<file path="src/rtl/mash111_noise_combiner.sv">
// MASH 1-1-1 noise combiner: aligns the cascade carries, cancels the noise and clamps int+sdm.
// Latency: q3/int hit the outputs on the same enabled edge; q2 one edge later; q1 two edges later.
// No backpressure: i_en stalls the whole pipeline, i_clr wipes it.
module mash111_noise_combiner #(
    parameter int P_INT_WIDTH = 8,
    parameter int P_SDM_WIDTH = 4
) (
    input  logic                   i_clk,
    input  logic                   i_rst_n,
    input  logic                   i_en,
    input  logic                   i_clr,
    input  logic                   i_q1,
    input  logic                   i_q2,
    input  logic                   i_q3,
    input  logic [P_INT_WIDTH-1:0] i_int,
    output logic [P_SDM_WIDTH-1:0] o_sdm,
    output logic [P_INT_WIDTH-1:0] o_div,
    output logic                   o_valid,
    output logic                   o_err
);

    localparam int SW = P_INT_WIDTH + 2;

    logic d1a_q, d1b_q, d2a_q, a2p_q, a3p_q, a3pp_q;
    logic [1:0]             cnt_q, cnt_d;
    logic [P_SDM_WIDTH-1:0] sdm_q, sdm_d;
    logic [P_INT_WIDTH-1:0] div_q, div_d;
    logic                   err_q, err_d;

    logic              a1, a2, a3;
    logic signed [4:0] y;
    logic signed [SW-1:0] s;
    logic              under, over;

    assign a1 = d1b_q;
    assign a2 = d2a_q;
    assign a3 = i_q3;

    always_comb begin
        y = $signed({4'b0000, a1}) + $signed({4'b0000, a2}) - $signed({4'b0000, a2p_q})
          + $signed({4'b0000, a3}) - $signed({3'b000, a3p_q, 1'b0})
          + $signed({4'b0000, a3pp_q});
        s     = $signed({2'b00, i_int}) + SW'(y);
        under = s[SW-1];
        // Positive sums above the int range spill into bit P_INT_WIDTH only.
        over  = !s[SW-1] && (s[SW-2:P_INT_WIDTH] != '0);

        sdm_d = P_SDM_WIDTH'(y);
        err_d = err_q | under | over;
        if (under) begin
            div_d = '0;
        end else if (over) begin
            div_d = '1;
        end else begin
            div_d = s[P_INT_WIDTH-1:0];
        end
        cnt_d = (cnt_q == 2'd3) ? cnt_q : cnt_q + 2'd1;
    end

    always_ff @(posedge i_clk or negedge i_rst_n) begin
        if (!i_rst_n) begin
            d1a_q  <= 1'b0;
            d1b_q  <= 1'b0;
            d2a_q  <= 1'b0;
            a2p_q  <= 1'b0;
            a3p_q  <= 1'b0;
            a3pp_q <= 1'b0;
            cnt_q  <= 2'd0;
            sdm_q  <= '0;
            div_q  <= '0;
            err_q  <= 1'b0;
        end else if (i_clr) begin
            d1a_q  <= 1'b0;
            d1b_q  <= 1'b0;
            d2a_q  <= 1'b0;
            a2p_q  <= 1'b0;
            a3p_q  <= 1'b0;
            a3pp_q <= 1'b0;
            cnt_q  <= 2'd0;
            sdm_q  <= '0;
            div_q  <= '0;
            err_q  <= 1'b0;
        end else if (i_en) begin
            d1a_q  <= i_q1;
            d1b_q  <= d1a_q;
            d2a_q  <= i_q2;
            a2p_q  <= a2;
            a3p_q  <= a3;
            a3pp_q <= a3p_q;
            cnt_q  <= cnt_d;
            sdm_q  <= sdm_d;
            div_q  <= div_d;
            err_q  <= err_d;
        end
    end

    assign o_sdm   = sdm_q;
    assign o_div   = div_q;
    assign o_valid = (cnt_q == 2'd3);
    assign o_err   = err_q;

endmodule

</file>
<file path="config.mk">
export PLATFORM = asap7
export DESIGN_NAME = mash111_noise_combiner
export DESIGN_NICKNAME = d
export VERILOG_FILES = /design/src/rtl/mash111_noise_combiner.sv
export SDC_FILE = /design/constraint.sdc
export NUM_CORES = 1
export LEC_CHECK = 0
export BUFFER_PORTS_ARGS = -buffer_cell BUFx2_ASAP7_75t_R
export CAP_MARGIN = 15
export CORE_ASPECT_RATIO = 0.6
export CORE_MARGIN = 1
export CORE_UTILIZATION = 40
export CORNER = BC
export CTS_BUF_LIST = BUFx16f_ASAP7_75t_R
export DETAILED_ROUTE_END_ITERATION = 8
export MAX_ROUTING_LAYER = M5
export PLACE_DENSITY = 0.65
export SLEW_MARGIN = 20
export SYNTH_ARGS = -nofsm -noshare
export SYNTH_HDL_FRONTEND = slang
export SYNTH_SLANG_ARGS = --single-unit
</file>
<file path="constraint.sdc">
# times in ps, capacitances in fF
create_clock -name i_clk -period 480 [get_ports i_clk]
set_input_delay 48 -clock i_clk [delete_from_list [all_inputs] [get_ports i_clk]]
set_output_delay 48 -clock i_clk [all_outputs]
set_load 1 [all_outputs]
</file>
<file path="asap7_excerpts/config.mk">
# From asap7/config.mk (excerpt)
# The design's config.mk overrides what is set with ?=.
export DONT_USE_CELLS          = *x1p*_ASAP7* *xp*_ASAP7*
export DONT_USE_CELLS          += SDF* ICG*
export IO_PLACER_H             ?= M4
export IO_PLACER_V             ?= M5
export MIN_ROUTING_LAYER       ?= M2
export MIN_CLK_ROUTING_LAYER   ?= M4
export MAX_ROUTING_LAYER       ?= M7
</file>
<file path="asap7_excerpts/tech.lef">
# From asap7/lef/asap7_tech_1x_201209.lef (excerpt)
LAYER M1
  TYPE ROUTING ;
  DIRECTION VERTICAL ;
  PITCH 0.036 ;
  WIDTH 0.018 ;
END M1
LAYER M2
  TYPE ROUTING ;
  DIRECTION HORIZONTAL ;
  WIDTH 0.018 ;
  PITCH 0.045 0.036 ;
END M2
LAYER M3
  TYPE ROUTING ;
  DIRECTION VERTICAL ;
  PITCH 0.036 ;
  WIDTH 0.018 ;
END M3
LAYER M4
  TYPE ROUTING ;
  DIRECTION HORIZONTAL ;
  PITCH 0.048 ;
  WIDTH 0.024 ;
END M4
LAYER M5
  TYPE ROUTING ;
  DIRECTION VERTICAL ;
  PITCH 0.048 ;
  WIDTH 0.024 ;
END M5
LAYER M6
  TYPE ROUTING ;
  DIRECTION HORIZONTAL ;
  PITCH 0.064 ;
  WIDTH 0.032 ;
END M6
LAYER M7
  TYPE ROUTING ;
  DIRECTION VERTICAL ;
  PITCH 0.064 ;
  WIDTH 0.032 ;
  TYPE ROUTING ;
  DIRECTION VERTICAL ;
END M7
# From asap7/lef/asap7sc7p5t_28_R_1x_220121a.lef (excerpt)
SITE asap7sc7p5t
  CLASS CORE ;
  SIZE 0.054 BY 0.270 ;
END asap7sc7p5t
</file>
<file path="asap7_excerpts/setRC.tcl">
# From asap7/setRC.tcl (excerpt)
# Resistance in kohm and capacitance in fF, per um of wire. Final timing uses extracted values instead.
set_layer_rc -layer M2 -resistance 4.62311E-02 -capacitance 1.84542E-01
set_layer_rc -layer M3 -resistance 3.63251E-02 -capacitance 1.53955E-01
set_layer_rc -layer M4 -resistance 2.03083E-02 -capacitance 1.89434E-01
set_layer_rc -layer M5 -resistance 1.93005E-02 -capacitance 1.71593E-01
set_layer_rc -layer M6 -resistance 1.18619E-02 -capacitance 1.76146E-01
set_layer_rc -layer M7 -resistance 1.25311E-02 -capacitance 1.47030E-01
set_wire_rc -signal -resistance 3.23151E-02 -capacitance 1.73323E-01
set_wire_rc -clock -resistance 5.13971E-02 -capacitance 1.44549E-01
</file>
<file path="asap7_excerpts/cells.lib">
/* Excerpt of the cell library that the flow read, with its values unchanged. Cells: for some kinds
   of gate, the type with the most instances after synthesis. It also covers part of the worst setup
   path after synthesis. Some of that path's arcs have their delay table, in full. Where several
   tables fit an arc's edges, the slowest sets its delay; tables that set no delay on this path are
   left out. All files have the units and conditions of the first. Other cells, attributes and
   tables are omitted. */
/* asap7/lib/NLDM/asap7sc7p5t_AO_RVT_FF_nldm_211120.lib.gz */
library (asap7sc7p5t_AO_RVT_FF_nldm_211120) {
  delay_model : table_lookup;
  capacitive_load_unit (1,ff);
  leakage_power_unit : "1pW";
  time_unit : "1ps";
  voltage_unit : "1V";
  input_threshold_pct_fall : 50;
  input_threshold_pct_rise : 50;
  nom_temperature : 0;
  nom_voltage : 0.77;
  output_threshold_pct_fall : 50;
  output_threshold_pct_rise : 50;
  slew_lower_threshold_pct_fall : 10;
  slew_lower_threshold_pct_rise : 10;
  slew_upper_threshold_pct_fall : 90;
  slew_upper_threshold_pct_rise : 90;
  operating_conditions (PVT_0P77V_0C) {
    process : 1;
    temperature : 0;
    voltage : 0.77;
  }
  lu_table_template (delay_template_7x7_x1) {
    variable_1 : input_net_transition;
    variable_2 : total_output_net_capacitance;
  }
  cell (AO22x2_ASAP7_75t_R) {
    area : 0.1458;
    pin (Y) {
      direction : output;
      function : "(A1 * A2) + (B1 * B2)";
      timing () {
        related_pin : "A2";
        timing_sense : positive_unate;
        timing_type : combinational;
        when : "(A1 * !B1 * B2)";
        cell_rise (delay_template_7x7_x1) {
          index_1 ("5, 10, 20, 40, 80, 160, 320");
          index_2 ("1.44, 2.88, 5.76, 11.52, 23.04, 46.08, 92.16");
          values ( \
            "16.7564, 19.4232, 23.9334, 32.0019, 47.4086, 77.8716, 138.653", \
            "18.1824, 20.844, 25.3519, 33.4227, 48.8281, 79.2962, 140.082", \
            "21.1131, 23.7665, 28.2686, 36.3386, 51.7552, 82.2294, 143.021", \
            "25.5306, 28.2361, 32.8134, 40.9472, 56.3906, 86.8592, 147.655", \
            "31.3514, 34.1456, 38.7635, 46.9414, 62.4963, 93.0298, 153.811", \
            "38.9073, 41.949, 46.724, 54.9631, 70.4291, 101.006, 162.124", \
            "48.3345, 51.7791, 56.9063, 65.4058, 80.8378, 111.4, 172.287" \
          );
        }
      }
    }
    pin (A1) {
      direction : input;
      capacitance : 0.572704;
      rise_capacitance : 0.572704;
      fall_capacitance : 0.572347;
    }
    pin (A2) {
      direction : input;
      capacitance : 0.622443;
      rise_capacitance : 0.615006;
      fall_capacitance : 0.622443;
    }
    pin (B1) {
      direction : input;
      capacitance : 0.609381;
      rise_capacitance : 0.609381;
      fall_capacitance : 0.601837;
    }
    pin (B2) {
      direction : input;
      capacitance : 0.648766;
      rise_capacitance : 0.648766;
      fall_capacitance : 0.64873;
    }
  }
}
/* asap7/lib/NLDM/asap7sc7p5t_INVBUF_RVT_FF_nldm_220122.lib.gz */
library (asap7sc7p5t_INVBUF_RVT_FF_nldm_211120) {
  cell (INVx1_ASAP7_75t_R) {
    area : 0.04374;
    leakage_power () {
      value : 32.6162;
    }
    pin (Y) {
      direction : output;
      function : "!A";
    }
    pin (A) {
      direction : input;
      capacitance : 0.683716;
      rise_capacitance : 0.683678;
      fall_capacitance : 0.683716;
    }
  }
}
/* asap7/lib/NLDM/asap7sc7p5t_OA_RVT_FF_nldm_211120.lib.gz */
library (asap7sc7p5t_OA_RVT_FF_nldm_211120) {
  cell (OA211x2_ASAP7_75t_R) {
    area : 0.11664;
    leakage_power () {
      value : 109.87;
    }
    pin (Y) {
      direction : output;
      function : "(A1 * B * C) + (A2 * B * C)";
    }
    pin (A1) {
      direction : input;
      capacitance : 0.541166;
      rise_capacitance : 0.536639;
      fall_capacitance : 0.541166;
    }
    pin (A2) {
      direction : input;
      capacitance : 0.570419;
      rise_capacitance : 0.570067;
      fall_capacitance : 0.570419;
    }
    pin (B) {
      direction : input;
      capacitance : 0.437017;
      rise_capacitance : 0.437017;
      fall_capacitance : 0.430291;
    }
    pin (C) {
      direction : input;
      capacitance : 0.447261;
      rise_capacitance : 0.447261;
      fall_capacitance : 0.439142;
    }
  }
}
/* asap7/lib/NLDM/asap7sc7p5t_SIMPLE_RVT_FF_nldm_211120.lib.gz */
library (asap7sc7p5t_SIMPLE_RVT_FF_nldm_250407) {
  lu_table_template (delay_template_7x7) {
    variable_1 : input_net_transition;
    variable_2 : total_output_net_capacitance;
  }
  cell (FAx1_ASAP7_75t_R) {
    area : 0.20412;
    pin (CON) {
      direction : output;
      function : "(!A * !B) + (!A * !CI) + (!B * !CI)";
      timing () {
        related_pin : "CI";
        timing_sense : negative_unate;
        timing_type : combinational;
        when : "(!A * B)";
        cell_rise (delay_template_7x7) {
          index_1 ("5, 10, 20, 40, 80, 160, 320");
          index_2 ("0.72, 1.44, 2.88, 5.76, 11.52, 23.04, 46.08");
          values ( \
            "13.4748, 17.357, 24.9282, 39.8634, 69.5852, 128.93, 247.564", \
            "14.9002, 18.8075, 26.4331, 41.4159, 71.1427, 130.533, 249.192", \
            "17.9819, 21.8717, 29.5052, 44.5427, 74.3594, 133.754, 252.422", \
            "23.0376, 27.7676, 35.8551, 50.8996, 80.7694, 140.195, 258.893", \
            "29.8491, 36.0523, 46.5197, 63.7903, 93.7402, 153.196, 271.911", \
            "39.5308, 47.439, 60.9668, 83.2717, 119.301, 179.353, 298.026", \
            "53.6574, 63.7387, 81.1901, 110.409, 157.159, 230.078, 350.627" \
          );
        }
      }
    }
    pin (SN) {
      direction : output;
      function : "(A * B * !CI) + (A * !B * CI) + (!A * B * CI) + (!A * !B * !CI)";
    }
    pin (A) {
      direction : input;
      capacitance : 2.04328;
      rise_capacitance : 2.04328;
      fall_capacitance : 2.0414;
    }
    pin (B) {
      direction : input;
      capacitance : 2.24198;
      rise_capacitance : 2.23871;
      fall_capacitance : 2.24198;
    }
    pin (CI) {
      direction : input;
      capacitance : 1.65129;
      rise_capacitance : 1.64904;
      fall_capacitance : 1.65129;
    }
  }
  cell (NAND2x1_ASAP7_75t_R) {
    area : 0.08748;
    cell_leakage_power : 73.0228;
    leakage_power () {
      value : 73.0228;
    }
    pin (Y) {
      direction : output;
      function : "(!A) + (!B)";
    }
    pin (A) {
      direction : input;
      capacitance : 1.07898;
      rise_capacitance : 1.07898;
      fall_capacitance : 1.04531;
    }
    pin (B) {
      direction : input;
      capacitance : 1.08055;
      rise_capacitance : 1.07894;
      fall_capacitance : 1.08055;
    }
  }
  cell (XNOR2x2_ASAP7_75t_R) {
    area : 0.16038;
    pin (Y) {
      direction : output;
      function : "(A * B) + (!A * !B)";
      timing () {
        related_pin : "B";
        timing_sense : non_unate;
        timing_type : combinational;
        cell_rise (delay_template_7x7) {
          index_1 ("5, 10, 20, 40, 80, 160, 320");
          index_2 ("1.44, 2.88, 5.76, 11.52, 23.04, 46.08, 92.16");
          values ( \
            "20.2804, 22.5535, 26.6155, 34.3538, 49.5949, 79.9903, 140.713", \
            "21.748, 24.0141, 28.081, 35.8203, 51.0566, 81.4498, 142.173", \
            "24.3823, 26.647, 30.717, 38.4573, 53.7024, 84.1071, 144.818", \
            "27.984, 30.251, 34.3231, 42.0639, 57.2969, 87.6904, 148.423", \
            "33.1852, 35.4639, 39.5367, 47.2814, 62.5536, 92.9038, 153.617", \
            "40.6356, 42.9341, 47.0218, 54.7773, 70.0252, 100.459, 161.107", \
            "51.6216, 53.9281, 58.0407, 65.8239, 81.1063, 111.496, 172.279" \
          );
        }
      }
    }
    pin (A) {
      direction : input;
      capacitance : 1.08224;
      rise_capacitance : 1.07583;
      fall_capacitance : 1.08224;
    }
    pin (B) {
      direction : input;
      capacitance : 1.01434;
      rise_capacitance : 1.01434;
      fall_capacitance : 0.918217;
    }
  }
}
/* asap7/lib/NLDM/asap7sc7p5t_SEQ_RVT_FF_nldm_220123.lib */
library (asap7sc7p5t_SEQ_RVT_FF_nldm_220123) {
  cell (DFFASRHQNx1_ASAP7_75t_R) {
    area : 0.37908;
    leakage_power () {
      value : 190.671;
    }
    pin (QN) {
      direction : output;
      function : "IQN";
    }
    pin (CLK) {
      direction : input;
      capacitance : 0.503152;
      rise_capacitance : 0.503152;
      fall_capacitance : 0.502958;
    }
    pin (D) {
      direction : input;
      capacitance : 0.623429;
      rise_capacitance : 0.623429;
      fall_capacitance : 0.620511;
    }
    pin (RESETN) {
      direction : input;
      capacitance : 0.802909;
      rise_capacitance : 0.802909;
      fall_capacitance : 0.800303;
    }
    pin (SETN) {
      direction : input;
      capacitance : 1.16446;
      rise_capacitance : 1.16211;
      fall_capacitance : 1.16446;
    }
    ff (IQN,IQNN) {
      clear : "!SETN";
      clocked_on : "CLK";
      next_state : "!D";
      preset : "!RESETN";
    }
  }
}
</file>
=== After elaboration in Yosys (flattened, before gate mapping) ===
Index checks and enable logic that the tools add are counted.

* Muxes and demuxes: 23
* $add $sub $neg: 7
* Reductions and logical operators: 4
* Bitwise gates (word level): 2
* Eq/ne operators: 2

{| class="wikitable"
|+ Operators with widths
! operator !! number
|-
| $mux 8 || 4
|-
| $mux 1 || 14
|-
| $add 9x5->10 || 1
|-
| $mux 4 || 2
|-
| $mux 2 || 3
|-
| $add 5x2->5 || 1
|-
| $sub 4x3->5 || 1
|-
| $add 3x2->4 || 1
|-
| $sub 2x1->3 || 1
|-
| $add 1x1->2 || 1
|-
| $add 2x1->2 const B || 1
|-
| $eq 2x2->1 const B || 1
|-
| $ne 2x2->1 const B || 1
|-
| $or 1x1->1 || 2
|-
| $reduce_and 2->1 || 1
|-
| $reduce_bool 2->1 || 1
|-
| $logic_and 1x1->1 || 1
|-
| $logic_not 1->1 || 1
|}

* Word-level logic and storage cells: 48
* Flip-flop bits (word level): 21
* Output and inout port bits: 14

=== Logic depth before layout (Yosys ltp) ===
* Word-level depth: 12
* Gate-level depth with buffers: 13
* Gate-level depth less buffers: 12

=== Worst setup path before layout ===
OpenSTA, ideal clock, no wires.

* Path kind: register to register
* Start point: reg d1b_q, in the netlist a1
* End point: reg div_q[6], in the netlist o_div[6]
* Path buffers: 0
* Cell stages (with the launch flop): 13
* Period minus slack after synthesis: 354.2 ps
* Data required time: 465.0 ps
* Slack: 125.8 ps
* Arrival: 339.3 ps
* Cells stage by stage: DFFASRHQNx1 > XNOR2x2 > XNOR2x2 > FAx1 > XNOR2x2 > XNOR2x2 > FAx1 > MAJx2 > AO22x2 > NOR2x2 > AO22x1 > AOI22x1 > AO32x1

* Cells in the longest elaborated chain, start to end: 12

{| class="wikitable"
|+ Ends and longest elaborated chain
! item !! RTL line !! text
|-
| start: declaration || 24 || <nowiki>logic d1a_q, d1b_q, d2a_q, a2p_q, a3p_q, a3pp_q;</nowiki>
|-
| start signal: assignment || 85 || <nowiki>d1b_q <= d1a_q;</nowiki>
|-
| $add 1x1->2 (*) || 40 || <nowiki>y = $signed({4'b0000, a1}) + $signed({4'b0000, a2}) - $signed({4'b0000, a2p_q})</nowiki>
|-
| $sub 2x1->3 (*) || 40 ||
|-
| $add 3x2->4 (*) || 41 || <nowiki>+ $signed({4'b0000, a3}) - $signed({3'b000, a3p_q, 1'b0})</nowiki>
|-
| $sub 4x3->5 (*) || 41 ||
|-
| $add 5x2->5 (*) || 42 || <nowiki>+ $signed({4'b0000, a3pp_q});</nowiki>
|-
| $add 9x5->10 (*) || 43 || <nowiki>s = $signed({2'b00, i_int}) + SW'(y);</nowiki>
|-
| $logic_not 1->1 || 46 || <nowiki>over = !s[SW-1] && (s[SW-2:P_INT_WIDTH] != '0);</nowiki>
|-
| $logic_and 1x1->1 || 46 ||
|-
| $mux 8 || 52 || <nowiki>end else if (over) begin</nowiki>
|-
| $mux 8 (*) || 50 || <nowiki>if (under) begin</nowiki>
|-
| $mux 8 (*) || 83 || <nowiki>end else if (i_en) begin</nowiki>
|-
| $mux 8 (*) || 72 || <nowiki>end else if (i_clr) begin</nowiki>
|-
| end signal: assignment || 92 || <nowiki>div_q <= div_d;</nowiki>
|-
| end: declaration || 27 || <nowiki>logic [P_INT_WIDTH-1:0] div_q, div_d;</nowiki>
|}

Every way passes the cells marked *; elsewhere a longest branch is shown, timed or not. The select of a mux whose other input is x is not followed.
A chain may end at the register's enable or synchronous reset.

=== Final worst setup path ===
* Start point: reg d2a_q, in the netlist a2
* End point: reg div_q[6], in the netlist o_div[6]

* Cells in the longest elaborated chain, start to end: 12

{| class="wikitable"
|+ Ends and longest elaborated chain
! item !! RTL line !! text
|-
| start: declaration || 24 ||
|-
| start signal: assignment || 86 || <nowiki>d2a_q <= i_q2;</nowiki>
|-
| $add 1x1->2 (*) || 40 ||
|-
| $sub 2x1->3 (*) || 40 ||
|-
| $add 3x2->4 (*) || 41 ||
|-
| $sub 4x3->5 (*) || 41 ||
|-
| $add 5x2->5 (*) || 42 ||
|-
| $add 9x5->10 (*) || 43 ||
|-
| $logic_not 1->1 || 46 ||
|-
| $logic_and 1x1->1 || 46 ||
|-
| $mux 8 || 52 ||
|-
| $mux 8 (*) || 50 ||
|-
| $mux 8 (*) || 83 ||
|-
| $mux 8 (*) || 72 ||
|}

Marked as above.

=== Cells and area after synthesis, for the excerpt's cell types ===
{| class="wikitable"
|+ Cells by type
! cell !! number !! total area (µm²)
|-
| INVx1 || 27 || 1.181
|-
| DFFASRHQNx1 || 21 || 7.961
|-
| NAND2x1 || 15 || 1.312
|-
| OA211x2 || 13 || 1.516
|-
| XNOR2x2 || 11 || 1.764
|-
| FAx1 || 2 || 0.408
|-
| AO22x2 || 1 || 0.146
|-
| other types (29) || 84 || 8.938
|-
| all cells || 174 || 23.226
|}

=== Worst setup path after synthesis, arc by arc ===
OpenSTA, ideal clock, no wires.

* Path kind: register to register
* Launch clock arrival: 0.0 ps

{| class="wikitable"
|+ Arcs
! cell !! pins !! edges !! input slew (ps) !! fanout !! load capacitance (fF) !! arc delay (ps) !! output arrival (ps)
|-
| DFFASRHQNx1 || CLK->QN || rise->rise || 0.0 || 4 || 6.14 || 55.5 || 55.5
|-
| XNOR2x2 || B->Y || rise->rise || 46.0 || 1 || 1.01 || 28.1 || 83.6
|-
| XNOR2x2 || B->Y || rise->fall || 8.6 || 1 || 1.65 || 25.8 || 109.4
|-
| FAx1 || CI->CON || fall->rise || 9.1 || 6 || 4.51 || 34.6 || 144.1
|-
| XNOR2x2 || B->Y || rise->rise || 67.0 || 3 || 2.39 || 33.0 || 177.1
|-
| XNOR2x2 || A->Y || rise->fall || 13.0 || 2 || 2.81 || 29.0 || 206.1
|-
| FAx1 || B->CON || fall->rise || 12.0 || 3 || 1.99 || 23.7 || 229.8
|-
| MAJx2 || A->Y || rise->rise || 38.7 || 1 || 0.62 || 23.5 || 253.2
|-
| AO22x2 || A2->Y || rise->rise || 7.5 || 3 || 3.95 || 21.8 || 275.0
|-
| NOR2x2 || B->Y || rise->fall || 16.4 || 4 || 4.17 || 12.5 || 287.5
|-
| AO22x1 || B1->Y || fall->fall || 19.4 || 1 || 1.10 || 23.5 || 311.0
|-
| AOI22x1 || B1->Y || fall->rise || 10.1 || 1 || 0.47 || 9.9 || 321.0
|-
| AO32x1 || A2->Y || rise->rise || 13.9 || 1 || 0.62 || 18.3 || 339.3
|}

* Arrival: 339.3 ps
* Data required time: 465.0 ps
* Slack: 125.8 ps

==> qor.yml <==
status: "complete, no violations"
numPortBuffers: 28
chipHeight_um: 7.902
overflow: 0
fin_crit_sh: 0.7877
drt-total-wl_um: 454
insertedDiodeCount: 0
numCtsBuffers: 3
yosysTopAreaCell: "DFFASRHQNx1"
cap_viol_max_count: 0
placed_cell_area_um2: 26.59
tightest_slew_ps: 94.51
cts_root_buf: "BUFx16f"
pwr-share-clk: 0.355
fillers: 309
num_vias: 1681
coreArea_um2: 55.42
wl_m2_um: 229
seqPwrFrac: 0.256
slew_headroom: 0.7047
grt_first_pass_wirelength_um: 726
ys_async_sr_fraction: 1.000
hold_buffers: 0
skew_ps: 1.753
postLayoutCellArea_um2: 27.60
ys_seq_area_frac: 0.3427
cp-end-kind: "flop"
swShare: 0.3233
clockBufferDepth: 2
area_growth_pct: 18.83
hold_class: "in -> async"
critPathKind: "reg -> reg"
ys_warn_count: 1
cts_tree: "done"
combPwrFrac: 0.389
cts_setup_buffers: 0
rr_startpoint: "a2$_DFFE_PN0P_"
ys_ff_latch: 21
die_w_um: 11.84
cp.arrival_ps: 393
fin_tns_setup_ps: 0
gp_congestion: 0.5572
syn_area_um2: 23.23
m3_length_um: 167
ios: 29
cp_max_fo: 6
rr_endpoint: "o_div[6]$_DFFE_PN0P_"
postRouteAntennaNets: 0
grtUsageTotal: 0.07965
hold_slack_ps: 28.72
ctsResizeCount: 0
syn_avg_cell_area_um2: 0.1335
powerDensity_nw_per_um2: 8525
rows: 21
synthTopCellsByArea: "DFFASRHQNx1, XNOR2x2, OA211x2"
finalSetupViolCount: 0
first_iter_violations: 35
place_hpwl_um: 359.4
htreeDepth: 1
p_int_mw: 0.1592
ir_worst_vdd_mv: 3.750
start_util: 0.4191
yosysTopAreaCellShare: 0.3427
grt_max_degree: 22
power_leakage_nw: 15.02
clk_pin_slew_ps: 9
cp.required_ps: 495
clk_latency_ps: 29
startpoint_type: "flop"
regArea_um2: 7.961
postSynthCellCount: 174
vias_per_cell: 6.465
nNetsFinal: 236
clock.fmax_mhz: 2645
drive_above_1_share: 0.3853
power.total_mw: 0.2353
r2r_cells: 11
drc: 0
wl_per_cell_um: 1.746
ys_types: 36
grt_setup_unrepaired: "no"
die_area_um2: 93.54
grt_pass1_vias: 1474
switchingPower_mw: 0.07606
hold_viol_final: 0
min_period_ps: 378.1
clock-sinks: 21
rrSetupSlack_ps: 102
slew_viol_final: 0
wl_m4_um: 43
ys.flop_type: "DFFASRHQNx1"
multi_input_comb_area_um2: 13.27
first_pass_iters: 2
==> critical path: stages, from the launching register on <==
cell and delay [ps]:
DFFASRHQNx1 63, XNOR2x2 28, XNOR2x2 26, FAx1 69, AND2x2 35, FAx1 26
MAJx2 24, AO22x2 22, NOR2x2 13, AO22x1 25, AOI22x1 10, AO32x1 19
==> Yosys cell counts (2+ instances only) <==
master and number:
AND2x2 5, AO22x1 2, AO32x1 4, NAND2x2 3, AND3x1 6, NOR2x2 2
AOI21x1 6, OR3x1 2, BUFx6f 2, DFFASRHQNx1 21, XOR2x2 2, AND4x1 3
FAx1 2, AO21x2 2, NAND2x1 15, INVx1 27, AO21x1 10, BUFx2 5
OA21x2 2, OA211x2 13, OR2x2 8, NOR2x1 6, AOI22x1 2, XNOR2x2 11
OAI21x1 2
==> registers in the layout (all words and copies together), names as in the netlist <==
signal and count:
a2 1, a1 1, o_sdm 4, o_err 1
a2p_q 1, cnt_q 2, o_div 8, d1a_q 1
a3pp_q 1, a3p_q 1
==> worst max-delay path by stage <==
stage                   startpoint              endpoint  slack [ps]  cells after the start
global placement    a2$_DFFE_PN0P_  o_div[6]$_DFFE_PN0P_         112                     11
detailed placement  a2$_DFFE_PN0P_  o_div[6]$_DFFE_PN0P_         103                     11
floorplan           a1$_DFFE_PN0P_  o_div[6]$_DFFE_PN0P_         126                     12
CTS                 a2$_DFFE_PN0P_  o_div[6]$_DFFE_PN0P_         103                     11
global route        a2$_DFFE_PN0P_  o_div[6]$_DFFE_PN0P_          92                     11
finish              a2$_DFFE_PN0P_  o_div[6]$_DFFE_PN0P_         102                     11
==> area by class of cell <==
class | instances | share of cell area
Inverter | 27 | 0.04279
Clock buffer | 3 | 0.03487
Timing Repair Buffer | 28 | 0.07396
Tap cell | 42 | 0.04437
Tie cell | 21 | 0.03328
Multi-Input combinational cell | 117 | 0.4807
Clock inverter | 1 | 0.001585
Sequential cell | 21 | 0.2884
==> layer usage <==
metal | track usage | vias to the layer above | part of all wire
M1 | - | 646 | -
M2 | 0.1775 | 917 | 0.50
M3 | 0.09206 | 104 | 0.37
M4 | 0.01476 | 14 | 0.095
M5 | 0.01618 | 0 | 0.029
M6 | - | 0 | 0
M7 | - | - | 0
==> cell usage in the layout (no fill, tap or decap), types with 3 or more instances in the layout <==
cell type,n
AND2x2,5
AND3x1,6
AND4x1,3
AO21x1,10
AO32x1,4
AOI21x1,6
BUFx16f,3
BUFx2,28
DFFASRHQNx1,21
INVx1,28
NAND2x1,15
NAND2x2,3
NOR2x1,6
OA211x2,13
OR2x2,8
TIEHIx1,21
XNOR2x2,11
==> kinds of logic (layout without fill, tap and decap cells) <==
group	Yosys count	in the layout	synth area share
AND/OR/NAND/NOR	54	54	0.2254
flip-flops	21	21	0.3427
adder cells (fa/ha/maj)	3	3	0.02323
AO/OA/AOI/OAI	47	47	0.2329
buffers and inverters	35	59	0.08412
XOR/XNOR	13	13	0.08977
other	1	21	0.001883
==> power by group through the flow <==
stage	clock network, mW	registers [mW]	logic [mW]
finish	0.0836	0.0601	0.0915
global route	0.0858	0.0606	0.0956
CTS	0.0835	0.0603	0.0918
detailed placement	0	0.0610	0.0917
global placement	0	0.0608	0.0915
floorplan	0	0.0590	0.0780
==> per-stage QoR <==
step	setup slack [ps]	utilization	cells
floorplan	125.8	-	194
global placement	112.3	0.4799	256
detailed placement	102.7	0.4799	256
CTS	102.5	0.4980	260
global route	91.58	0.4980	260
finish	101.9	0.4980	260
No activity file was read; power rests on OpenSTA's default activity.
